**config.mk**
```make
export PLATFORM = asap7
export DESIGN_NAME = count1k_timer_ctrl
export DESIGN_NICKNAME = d
export VERILOG_FILES = /design/src/rtl/count1k_pkg.sv /design/src/rtl/count1k_core.sv /design/src/rtl/count1k_timer_ctrl.sv
export SDC_FILE = /design/constraint.sdc
export NUM_CORES = 1
export LEC_CHECK = 0
export BUFFER_PORTS_ARGS = -buffer_cell BUFx4_ASAP7_75t_R
export CAP_MARGIN = 20
export CORE_MARGIN = 1
export CORE_UTILIZATION = 55
export CORNER = WC
export CTS_CLUSTER_DIAMETER = 40
export DETAILED_ROUTE_END_ITERATION = 12
export HOLD_SLACK_MARGIN = 10.0
export PLACE_DENSITY = 0.8
export SYNTH_ARGS = -nofsm -noshare
export SYNTH_HDL_FRONTEND = slang
export SYNTH_HIERARCHICAL = 1
export SYNTH_MINIMUM_KEEP_SIZE = 0
export SYNTH_SLANG_ARGS = --single-unit
```
**constraint.sdc**
```tcl
# times in ps, capacitances in fF
create_clock -name clk -period 540 [get_ports clk]
set_input_delay 162 -clock clk [delete_from_list [all_inputs] [get_ports clk]]
set_output_delay 162 -clock clk [all_outputs]
set_load 5 [all_outputs]
```
**src/rtl/count1k_pkg.sv**
```systemverilog
// Shared constants and state encoding for the modulo-1000 interval timer.
package count1k_pkg;

    localparam int MOD_DEF = 1000;
    localparam int W_DEF   = 10;

    typedef enum logic {
        IDLE = 1'b0,
        RUN  = 1'b1
    } state_t;

endpackage

```
**src/rtl/count1k_core.sv**
```systemverilog
// W-bit up-counter datapath; clear has priority over increment.
module count1k_core #(
    parameter int W = 10
) (
    input  logic         clk,
    input  logic         clr,
    input  logic         en,
    output logic [W-1:0] q
);

    always_ff @(posedge clk) begin
        if (clr) begin
            q <= '0;
        end else if (en) begin
            q <= q + W'(1);
        end
    end

endmodule

```
**src/rtl/count1k_timer_ctrl.sv**
```systemverilog
// Interval timer controller: runs the shared counter from 0 to len_eff-1 and
// pulses done at each interval end, one-shot or periodic.
//
//   state | meaning
//   IDLE  | waiting for a request, counter held at 0, req_ready high
//   RUN   | counting toward len_eff-1, busy high
module count1k_timer_ctrl
    import count1k_pkg::*;
#(
    parameter int MOD = MOD_DEF,
    parameter int W   = W_DEF
) (
    input  logic         clk,
    input  logic         reset,
    input  logic         req_valid,
    output logic         req_ready,
    input  logic [W-1:0] req_len,
    input  logic         req_periodic,
    input  logic         hold,
    input  logic         abort,
    output logic [W-1:0] q,
    output logic         done,
    output logic         busy
);

    localparam logic [W-1:0] LEN_MAX_M1 = W'(MOD - 1);

    state_t       state;
    state_t       state_nxt;
    logic [W-1:0] len_m1_r;
    logic [W-1:0] len_m1_in;
    logic         periodic_r;
    logic         accept;
    logic         terminal;
    logic         clr;
    logic         en;
    logic         done_nxt;

    assign req_ready = (state == IDLE);
    assign accept    = req_valid && req_ready;
    assign terminal  = (q == len_m1_r);

    // Out-of-range lengths (0 or above MOD) run a full modulus period.
    assign len_m1_in = (req_len == '0 || 32'(req_len) > MOD) ? LEN_MAX_M1
                                                              : req_len - W'(1);

    always_ff @(posedge clk) begin
        if (reset) begin
            state      <= IDLE;
            len_m1_r   <= LEN_MAX_M1;
            periodic_r <= 1'b0;
            done       <= 1'b0;
            busy       <= 1'b0;
        end else begin
            state <= state_nxt;
            done  <= done_nxt;
            busy  <= (state_nxt == RUN);
            if (accept) begin
                len_m1_r   <= len_m1_in;
                periodic_r <= req_periodic;
            end
        end
    end

    always_comb begin
        state_nxt = state;
        case (state)
            IDLE: begin
                if (req_valid) state_nxt = RUN;
            end
            RUN: begin
                if (abort) begin
                    state_nxt = IDLE;
                end else if (!hold && terminal && !periodic_r) begin
                    state_nxt = IDLE;
                end
            end
            default: state_nxt = IDLE;
        endcase
    end

    always_comb begin
        clr      = 1'b0;
        en       = 1'b0;
        done_nxt = 1'b0;
        case (state)
            IDLE: begin
                clr = 1'b1;
            end
            RUN: begin
                en = !hold;
                if (abort) begin
                    clr = 1'b1;
                end else if (!hold && terminal) begin
                    clr      = 1'b1;
                    done_nxt = 1'b1;
                end
            end
            default: clr = 1'b1;
        endcase
        if (reset) clr = 1'b1;
    end

    count1k_core #(.W(W)) u_core (
        .clk (clk),
        .clr (clr),
        .en  (en),
        .q   (q)
    );

endmodule
```
* Yosys cells after proc, flatten, opt, wreduce, memory -nomap -nowiden
Index checks and enable logic that the tools add are counted.
** Word-level totals
- Flip-flop bits (word level) :: 23
- Input bits :: 16
- Output and inout bits :: 13
- Word-level logic and storage cells :: 28
** Operators by class
- Add/subtract/negate cells :: 2
- Magnitude comparators :: 1
- Equal/unequal tests :: 1
- Mux-type cells :: 10
- Bitwise gates (word level) :: 1
- Reductions and logical operators :: 8
** Operators by type and width (count)
- $add A10 B1 Y10 const B :: 1
- $eq A10 B10 Y1 :: 1
- $gt A10 B10 Y1 const B :: 1
- $logic_not A10 Y1 :: 1
- $mux W10 :: 1
- $sub A10 B1 Y10 const B :: 1
- $mux W1 :: 7
- $pmux W1 S2 :: 2
- $logic_and A1 B1 Y1 :: 3
- $reduce_or A3 Y1 :: 1
- $logic_not A1 Y1 :: 2
- $logic_or A1 B1 Y1 :: 1
- $not A1 Y1 :: 1

* Logic depth before layout (Yosys ltp)
Gate-level depths: netlist of run 1.
- Depth in word-level cells :: 6
- Mapped depth :: 8
- Depth with buffers taken out :: 7

* By module
The synthesis of run 1 kept the hierarchy.
** By module, submodules not included
- count1k_timer_ctrl :: times used 1, cells each 106, area an instance 13.428 um^2, sequential area each 3.791 um^2
- count1k_core :: times used 1, cells each 52, area an instance 6.605 um^2, sequential area each 2.916 um^2

* Least setup slack after synthesis of run 1
OpenSTA, ideal clock, no wires.
- Path type :: register -> register
- Start :: reg u_core.q[2]
- End :: reg u_core.q[1]
- Setup time :: 8.5 ps
- Data arrival time :: 544.4 ps
- Data required time :: 531.5 ps
- Slack :: -12.9 ps
- Stages on the path, launching flop included :: 9
- Path buffers :: 1
- Clock period less this slack :: 552.9 ps
- Cells stage by stage :: DFFHQNx1 > INVx1 > XNOR2x2 > OR5x1 > OR5x1 > NAND2x1 > INVx1 > OA211x2 > BUFx2
** On the way
- Word-level cells in the longest chain between the ends :: 6
** RTL lines
- from (decl) :: RTL line count1k_core.sv:8 : output logic [W-1:0] q
- from (signal assigned) :: RTL line count1k_core.sv:15 : q <= q + W'(1);
- $eq A10 B10 Y1 :: RTL line count1k_timer_ctrl.sv:41 : assign terminal = (q == len_m1_r);
- $logic_and A1 B1 Y1 :: RTL line count1k_timer_ctrl.sv:94 : end else if (!hold && terminal) begin
- $mux W1 :: RTL line count1k_timer_ctrl.sv:94
- $mux W1 :: RTL line count1k_timer_ctrl.sv:92 : if (abort) begin
- $pmux W1 S2 :: RTL line count1k_timer_ctrl.sv:86 : case (state)
- $mux W1 :: RTL line count1k_timer_ctrl.sv:101 : if (reset) clr = 1'b1;
- named net clr :: RTL line count1k_timer_ctrl.sv:35 : logic clr;
The timed path passes the listed nets, and every way through them passes these cells.
A chain may end at the register's enable or synchronous reset.

* Final worst setup path of run 1
- Start :: reg u_core.q[4]
- End :: reg u_core.q[1]
Same word-level chain as after synthesis.

==> results_dict.tcl, run 1 <==
set metrics [dict create \
    via_count 1485 \
    synth_top_area_cell "DFFHQNx1" \
    p_per_area_nw_per_um2 3100 \
    final_area_um2 23.9 \
    syn_area_um2 20.0 \
    yosysSeqAreaShare 0.335 \
    hold_ws_ps 106 \
    grt.overflow.total 0 \
    period_minus_slack_ps 503 \
    cts_resized 0 \
    hpwl_um 319 \
    synth_area_per_cell_um2 0.127 \
    rr_endpoint "u_core/q[1]" \
    fmax_mhz 1990 \
    drt-m2-wl_um 147 \
    synthTopCellsByCount "23 x DFFHQNx1, 21 x INVx1, 13 x AND3x1" \
    ys.flop_type "DFFHQNx1" \
    io_buffers 28 \
    r2r-start "u_core/q[4]" \
    cp-startpoint "u_core/q[4]" \
    wl_per_cell_um 1.68 \
    die_w_um 8.04 \
    layout.nets 201 \
    syn_inst 158 \
    critPathRequiredTime_ps 616 \
    routed-wl-m3_um 185 \
    synth.area.top_cells "DFFHQNx1 33%, XNOR2x2 9.6%, AND3x1 5.7%" \
    yosysTopAreaCellShare 0.335 \
    fin_setup_tns_ps 0 \
    relSlewSlack 0.604 \
    dpl.cell_count 224 \
    drt-pass1-iter-count 2 \
    synthArstFlopShare 0 \
    crit_path_start_kind "flop" \
    cts.path.max_buffers 2 \
    die_area_um2 64.6 \
    cp.arrival_ps 578 \
    core_area_um2 35.6 \
    skew_ps 6.30 \
    ys_seq_elements 23 \
    synth.distinct_cells 26 \
    r2r_cells 7 \
    crit_fanout 10 \
    rsz0062_at_grt "no" \
    endpoint "u_core/q[1]" \
    ios 29 \
    antennaDiodeCount 0 \
    m4_wirelength_um 29 \
    drive_gt1_frac 0.386 \
    place.gp.congestion 0.513 \
    grt_pass1_vias 1446 \
    r2r_slack_ps 37 \
    drc 0 \
    area_growth_syn_to_layout_pct 19.4 \
    clk_latency_ps 70 \
    setup_viol 0 \
    grt_max_degree 13 \
    peakVddDrop_uv 1030 \
    hold_path_class "flop to flop" \
    crit_type "flop to flop" \
    cts_setup_buffers 0 \
    cp_common_cell "OR5x1" \
    fin_util 0.672 \
    vias_per_cell 6.51 \
    grt_pass1_wl_um 617 \
    track_usage 0.0728 \
    cts.sinks 23 \
    crit_slowest_cell "DFFHQNx1" \
    yosysMostFrequentCell "DFFHQNx1" \
    initial_core_util 0.563 \
    clk_pin_slew_ps 56 \
    dieHeight_um 8.04 \
    finalCritPeriodShare 0.931 \
    max_stage_delay_ps 116 \
    drt_iter0_drc 45 \
    holdCritStartpoint "u_core/q[7]" \
    cts_root_buf "BUFx2" \
    path_cells "INVx2 -> XNOR2x2 -> OR5x1 -> OR5x1 -> NAND2x1 -> INVx1 -> OA211x2" \
    tightest_slew_ps 127 \
    row_count 22 \
    routed_wl_um 382 \
    cts-buffers-inserted 3 \
    maxSlewViolCount 0 \
    syn_nets 174 \
    yosysWarnings 33 \
    postPlaceCellArea_um2 23.6 \
    cp-end-kind "flop" \
    ant_nets 0 \
    finalHoldViolCount 0 \
    final_cells 228 \
    drv_cap 0 \
    leakage_nw 312 \
    cts_tree "done" \
    status "completed" \
    postCtsHoldBufs 0 \
    h-tree-depth 1 \
]
-- final cells by class --
| type | count | area, um^2 |
|---|---|---|
| Fill cell | 200 | 11.7 |
| Multi-Input combinational cell | 106 | 11.7 |
| Sequential cell | 23 | 6.71 |
| Timing Repair Buffer | 30 | 3.00 |
| Tap cell | 44 | 1.28 |
| Inverter | 21 | 0.948 |
| Clock buffer | 4 | 0.292 |
-- power breakdown --
| part | total (mW) | internal, mW | switching, mW |
|---|---|---|---|
| Clock | 0.0171 | 0.00589 | 0.0112 |
| Sequential | 0.0431 | 0.0414 | 0.00158 |
| Combinational | 0.0140 | 0.00736 | 0.00643 |
-- cells by family after synthesis --
group,share of synthesized area
flip-flops,0.335
AND/OR/NAND/NOR,0.303
AO/OA/AOI/OAI,0.151
buffers and inverters,0.0822
XOR/XNOR,0.129
-- placed cells by master (no fill, tap or decap) --
cell type	synthesis	layout
OA22x2	2	2
BUFx4	0	28
OA211x2	4	4
OR5x2	1	1
OR3x1	6	6
OAI21x1	9	9
INVx2	0	2
XNOR2x2	12	12
OR2x2	3	3
NAND2x1	6	6
AO32x1	2	2
AND3x1	13	13
AND3x2	2	2
OR5x1	7	7
XOR2x2	3	3
AOI21x1	5	5
OR4x1	6	6
AO221x1	1	1
NOR2x1	10	10
XNOR2x1	1	1
BUFx2	6	6
NAND3x1	1	1
AND2x2	8	8
AO21x1	3	3
DFFHQNx1	23	23
AND5x1	1	1
INVx1	21	19
-- per-stage QoR --
step                worst slack (ps)  power (mW)
floorplan                       13.4      0.0547
global placement                51.4      0.0585
detailed placement              42.9      0.0587
CTS                             41.0      0.0746
global route                    27.1      0.0762
finish                          37.4      0.0742
-- state kept, by name, summed over array words and instances, names as in the netlist --
signal	flops
len_m1_r	10
u_core/q	10
done	1
periodic_r	1
state	1
-- worst max-delay path: cells and delay by family (launching register included) --
kind                      cells  cell delay (ps)
AOI/OAI and AO/OA             1               76
DFF                           1              116
buffers and inverters         2               76
xor gates and xnor gates      1               58
and+or+nand+nor               3              180
-- layer usage --
metal,vias up,global-route usage,part of all wire
M1,593,-,-
M5,0,0.0337,0.052
M3,92,0.144,0.48
M7,-,0,0
M4,20,0.0201,0.076
M2,780,0.158,0.38
M6,0,0,0
-- worst min-delay path by stage --
stage,to,slack [ps],cells past startpoint
after detailed placement,u_core/q[7],106,2
after CTS,u_core/q[7],105,2
after global routing,u_core/q[7],108,2
final,u_core/q[7],106,2
after floorplan,u_core/q[7],102,2
after global placement,u_core/q[9],106,2
Power figures use the tool's default switching activity.
==> run 2, diff against run 1 <==
ABC_AREA = 1   (was not set)
CORE_UTILIZATION = 56   (was 55)
PLACE_DENSITY = 0.81   (was 0.8)
==> run 2 against run 1 <==
Register-to-register slack better by 45 ps. Total power up 3.5%. Sequential share of layout area down 1.8 points. Cell count up 2.6%. Via count down 9.0%. Die area up 3.2%. Non-clock buffer count down 2.
==> results_dict.tcl, run 2 <==
set metrics [dict create \
    status "completed" \
    reg_top3 "len_m1_r: 10 flops, u_core/q: 10 flops" \
    hold_path_class "flop to flop" \
    swShare 0.266 \
    cts-buffers-inserted 3 \
    io_buffers 28 \
    via_count 1352 \
    cts_root_buf "BUFx2" \
    holdCritStartpoint "u_core/q[6]" \
    multi_input_area_um2 13.3 \
    cp.arrival_ps 532 \
    critPathRequiredTime_ps 614 \
    die_area_um2 66.6 \
    final_common_cell "BUFx4" \
    dieHeight_um 8.16 \
    grt_pass1_vias 1457 \
    mostFrequentLayoutCells "28 x BUFx4, 23 x DFFHQNx1, 13 x INVx1, 12 x OAI21x1, 12 x AO21x1" \
    cts.path.max_buffers 2 \
    yosysTopAreaCellShare 0.315 \
    postCtsHoldBufs 0 \
    crit_type "flop to flop" \
    postPlaceCellArea_um2 25.3 \
    r2r_cells 7 \
    skew_ps 7.46 \
    peakVddDrop_uv 1140 \
    hold_end "u_core/q[6]" \
    track_usage 0.0686 \
    drv_cap 0 \
    tightest_slew_ps 116 \
    power_frac_comb 0.216 \
    finalHoldViolCount 0 \
    hpwl_um 292 \
    path_cells "INVx2 -> XNOR2x2 -> OR5x1 -> OAI21x1 -> INVx1 -> AND2x2 -> OA21x2" \
    grt_pass1_wl_um 588 \
    clkPwrFrac 0.227 \
    ys_seq_elements 23 \
    p_int_mw 0.0560 \
    fillers 213 \
    r2r_slack_ps 82 \
    fmax_mhz 2180 \
    layout.nets 207 \
    crit_path_start_kind "flop" \
    crit_slowest_cell "DFFHQNx1" \
    ant_nets 0 \
    crit_family "simple AND/OR/NAND/NOR gates" \
    yosysSeqAreaShare 0.315 \
    finalCritPeriodShare 0.848 \
    initial_core_util 0.587 \
    syn_area_um2 21.3 \
    rsz0062_at_grt "no" \
    ys.flop_type "DFFHQNx1" \
    yosysMostFrequentCell "DFFHQNx1" \
    crit_fanout 6 \
    drive_gt1_frac 0.447 \
    clk_pin_slew_ps 58 \
    hold_ws_ps 87.3 \
    path_buf_inv 2 \
    rr_endpoint "u_core/q[0]" \
    cts_setup_buffers 0 \
    place.gp.congestion 0.466 \
    p_per_area_nw_per_um2 3000 \
    synth_area_per_cell_um2 0.133 \
    cts_tree "done" \
    r2r-start "u_core/q[3]" \
    maxSlewViolCount 0 \
    syn_nets 176 \
    drt_iter0_drc 18 \
    p_sw_mw 0.0204 \
    clk_latency_ps 71 \
    grt_max_degree 17 \
    synthTopCellsByCount "23 x DFFHQNx1, 13 x INVx1, 12 x AO21x1, 12 x OAI21x1, 11 x NOR2x1" \
    seqPwrFrac 0.557 \
    drc 0 \
    whs_path_depth 1 \
    wl_per_cell_um 1.41 \
    fin_setup_tns_ps 0 \
    setup_viol 0 \
    syn_inst 160 \
    ios 29 \
    seqCellArea_um2 6.71 \
    h-tree-depth 1 \
    synth.distinct_cells 27 \
    row_count 22 \
    relSlewSlack 0.637 \
    vias_per_cell 5.78 \
    core_area_um2 36.2 \
    leakage_nw 317 \
    final_area_um2 25.6 \
    synth.area.top_cells "DFFHQNx1 32%, OAI21x1 6.6%, XOR2x2 6.0%" \
    max_stage_delay_ps 103 \
    die_w_um 8.16 \
    cts_resized 0 \
    synthArstFlopShare 0 \
    routed_wl_um 331 \
    area_growth_syn_to_layout_pct 20.2 \
    grt.overflow.total 0 \
    cp-end-kind "flop" \
    drt-pass1-iter-count 2 \
    yosysWarnings 33 \
    antennaDiodeCount 0 \
    period_minus_slack_ps 458 \
    cts.sinks 23 \
    synth_top_area_cell "DFFHQNx1" \
    total_power_mw 0.0767 \
]
[run 2: worst max path at each step]
stage                start          end  slack [ps]  cells past startpoint
2_1_floorplan  u_core/q[6]  u_core/q[0]          83                      7
3_3_place_gp          hold  u_core/q[0]          88                      6
3_5_place_dp          hold  u_core/q[0]          83                      6
4_1_cts        u_core/q[3]  u_core/q[0]          81                      7
5_1_grt        u_core/q[3]  u_core/q[0]          66                      7
6_report       u_core/q[3]  u_core/q[0]          82                      7
[run 2: cells by family after synthesis]
group | Yosys count | share of synthesized area
compound gates | 40 | 0.197
xor+xnor | 15 | 0.114
buf+inv | 24 | 0.0617
flops | 23 | 0.315
simple gates | 58 | 0.313
[run 2: per-stage QoR]
stage                     std cells   util  setup slack, ps
after floorplan                 160      -             83.1
after global placement          230  0.697             88.0
after detailed placement        230  0.697             83.5
after CTS                       234  0.705             81.2
after global routing            234  0.705             66.4
final                           234  0.705             82.3
[run 2: cell type report]
| cell class | instances | share of cell area |
|---|---|---|
| Clock buffer | 4 | 0.0114 |
| Multi-Input combinational cell | 113 | 0.519 |
| Timing Repair Buffer | 28 | 0.112 |
| Sequential cell | 23 | 0.262 |
| Inverter | 22 | 0.0456 |
| Tap cell | 44 | 0.0502 |
[run 2: power by group through the flow]
| stage | logic [mW] | clock network (mW) | registers (mW) |
|---|---|---|---|
| 3_5_place_dp | 0.0166 | 0 | 0.0444 |
| 3_3_place_gp | 0.0164 | 0 | 0.0444 |
| 2_1_floorplan | 0.0119 | 0 | 0.0445 |
| 4_1_cts | 0.0167 | 0.0177 | 0.0428 |
| 6_report | 0.0165 | 0.0174 | 0.0427 |
| 5_1_grt | 0.0173 | 0.0187 | 0.0429 |
[run 2: layer usage]
metal | vias up | GRT usage | routed length [um]
M1 | 576 | - | -
M2 | 717 | 0.123 | 116
M3 | 43 | 0.156 | 181
M4 | 16 | 0.0167 | 15
M5 | 0 | 0.0370 | 18
M6 | 0 | 0 | 0
M7 | - | 0 | 0
[run 2: worst register-to-register path, stage delays in order (launching register included)]
cell and delay [ps]:
DFFHQNx1 103, INVx2 40, XNOR2x2 62, OR5x1 81, OAI21x1 51, INVx1 54
AND2x2 47, OA21x2 25
==> run 3, diff against run 2 <==
CORE_UTILIZATION = 51   (was 56)
PLACE_DENSITY = 0.78   (was 0.81)
clock period = 420 ps   (was 540 ps; I/O delays follow)
==> run 3 against run 2 <==
Sequential cell count unchanged. Total power grew 29%. Sequential share of layout area fell by 0.60 points. First-iteration DRC count down 50%. Combinational power grew 30%. Design area grew 2.3%. Non-clock buffer count increased by 6. Sequential power is 29% higher. Critical path type is now flop to output pin. Critical endpoint is now q[2]. Largest power group unchanged.
==> results_dict.tcl, run 3 (synthesized netlist as in run 2, its figures left out) <==
set metrics [dict create \
    dpl.cell_count 236 \
    skew_ps 6.38 \
    r2r-start "u_core/q[0]" \
    mostFrequentLayoutCells "27 x BUFx4, 23 x DFFHQNx1, 12 x OAI21x1, 12 x AO21x1, 11 x NOR2x1" \
    place.gp.congestion 0.484 \
    grt_pass1_wl_um 599 \
    hold_path_class "flop to flop" \
    p_per_area_nw_per_um2 3790 \
    drive_gt1_frac 0.485 \
    finalHoldViolCount 0 \
    total_power_mw 0.0990 \
    peakVddDrop_uv 1460 \
    rr_endpoint "u_core/q[4]" \
    reg_top3 "len_m1_r: 10 flops, u_core/q: 10 flops" \
    grt_max_degree 13 \
    cts_tree "done" \
    crit_path_start_kind "flop" \
    io_buffers 28 \
    critPathRequiredTime_ps 294 \
    status "completed" \
    drc 0 \
    m4_wirelength_um 23 \
    drt_iter0_drc 9 \
    finalCritPeriodShare 0.978 \
    routed_wl_um 345 \
    vias_per_cell 5.73 \
    tightest_slew_ps 116 \
    drv_cap 0 \
    row_count 23 \
    crit_slowest_cell "DFFHQNx1" \
    h-tree-depth 1 \
    leakage_nw 332 \
    final_cells 242 \
    grt.overflow.total 0 \
    track_usage 0.0661 \
    whs_path_depth 1 \
    hpwl_um 306 \
    ant_nets 0 \
    ios 29 \
    drt-m2-wl_um 116 \
    crit_type "flop to output pin" \
    r2r_slack_ps 18 \
    area_growth_syn_to_layout_pct 23.0 \
    postPlaceCellArea_um2 25.7 \
    wl_per_cell_um 1.43 \
    grt_pass1_vias 1453 \
    routed-wl-m3_um 185 \
    initial_core_util 0.533 \
    cp-end-kind "output pin" \
    cts.path.max_buffers 2 \
    die_area_um2 71.5 \
    dieHeight_um 8.46 \
    via_count 1387 \
    cts-buffers-inserted 3 \
    fmax_mhz 2430 \
    maxUsedRoutingLayer "M5" \
    r2r_cells 7 \
    holdCritStartpoint "u_core/q[1]" \
    antennaDiodeCount 0 \
    layout.nets 213 \
    core_area_um2 39.9 \
    hold_end "u_core/q[1]" \
    cts_root_buf "BUFx2" \
    final_common_cell "BUFx4" \
    rsz0062_at_grt "no" \
    max_stage_delay_ps 100 \
    drt-pass1-iter-count 3 \
    crit_fanout 4 \
    cp.arrival_ps 285 \
    fillers 217 \
    maxSlewViolCount 0 \
    cts.sinks 23 \
    crit_family "buffers and inverters" \
    setup_viol 0 \
    relSlewSlack 0.636 \
    final_area_um2 26.2 \
    path_cells "INVx2 -> BUFx2 -> BUFx4" \
    period_minus_slack_ps 411 \
    clk_pin_slew_ps 60 \
    die_w_um 8.46 \
    fin_setup_tns_ps 0 \
    path_buf_inv 3 \
    clk_latency_ps 71 \
]
## run 3: cell types whose count changed in the layout (fill, tap and decap cells not counted), sizes merged
cell,before,now
BUF,32,38
## run 3: how the worst max path moves through the flow
stage               slack, ps        start  cells past startpoint     endpoint
floorplan                 0.6  u_core/q[0]                      7  u_core/q[0]
global placement           31  u_core/q[0]                      7  u_core/q[2]
detailed placement         26  u_core/q[0]                      7  u_core/q[4]
CTS                       0.8  u_core/q[3]                      3         q[3]
global route              0.9  u_core/q[2]                      3         q[2]
finish                      9  u_core/q[2]                      3         q[2]
## run 3: cell type report
class,instances,area (um^2),share of cell area
multi-input cells,113,13.3,0.507
flip-flops and latches,23,6.71,0.256
repair buffers,34,3.32,0.127
well taps,46,1.34,0.0513
inverters,22,1.24,0.0474
clock buffers,4,0.292,0.0111
## run 3: what timing repair did
action | CTS | global route
hold buffers | 0 | 0
resized for setup | 0 | 1
setup buffers | 0 | 2
endpoints found under the setup margin | 0 | 2
## run 3: per-layer routing
layer / GRT usage / vias to the layer above
M7: 0 / -
M6: 0 / 0
M5: 0.0315 / 0
M4: 0.0168 / 16
M3: 0.153 / 51
M2: 0.118 / 733
M1: - / 587
## run 3: where the power goes
part           internal, mW  switching (mW)
clock               0.00758          0.0150
sequential           0.0533         0.00163
combinational        0.0113         0.00989
## run 3: stage by stage
| stage | utilization | setup WS (ps) | hold WS, ps |
|---|---|---|---|
| after CTS | 0.651 | 0.760 | 91.8 |
| after global placement | 0.644 | 30.9 | 91.2 |
| after floorplan | - | 0.644 | 86.4 |
| after detailed placement | 0.644 | 26.0 | 92.6 |
| final | 0.655 | 9.17 | 91.5 |
| after global routing | 0.655 | 0.920 | 92.7 |
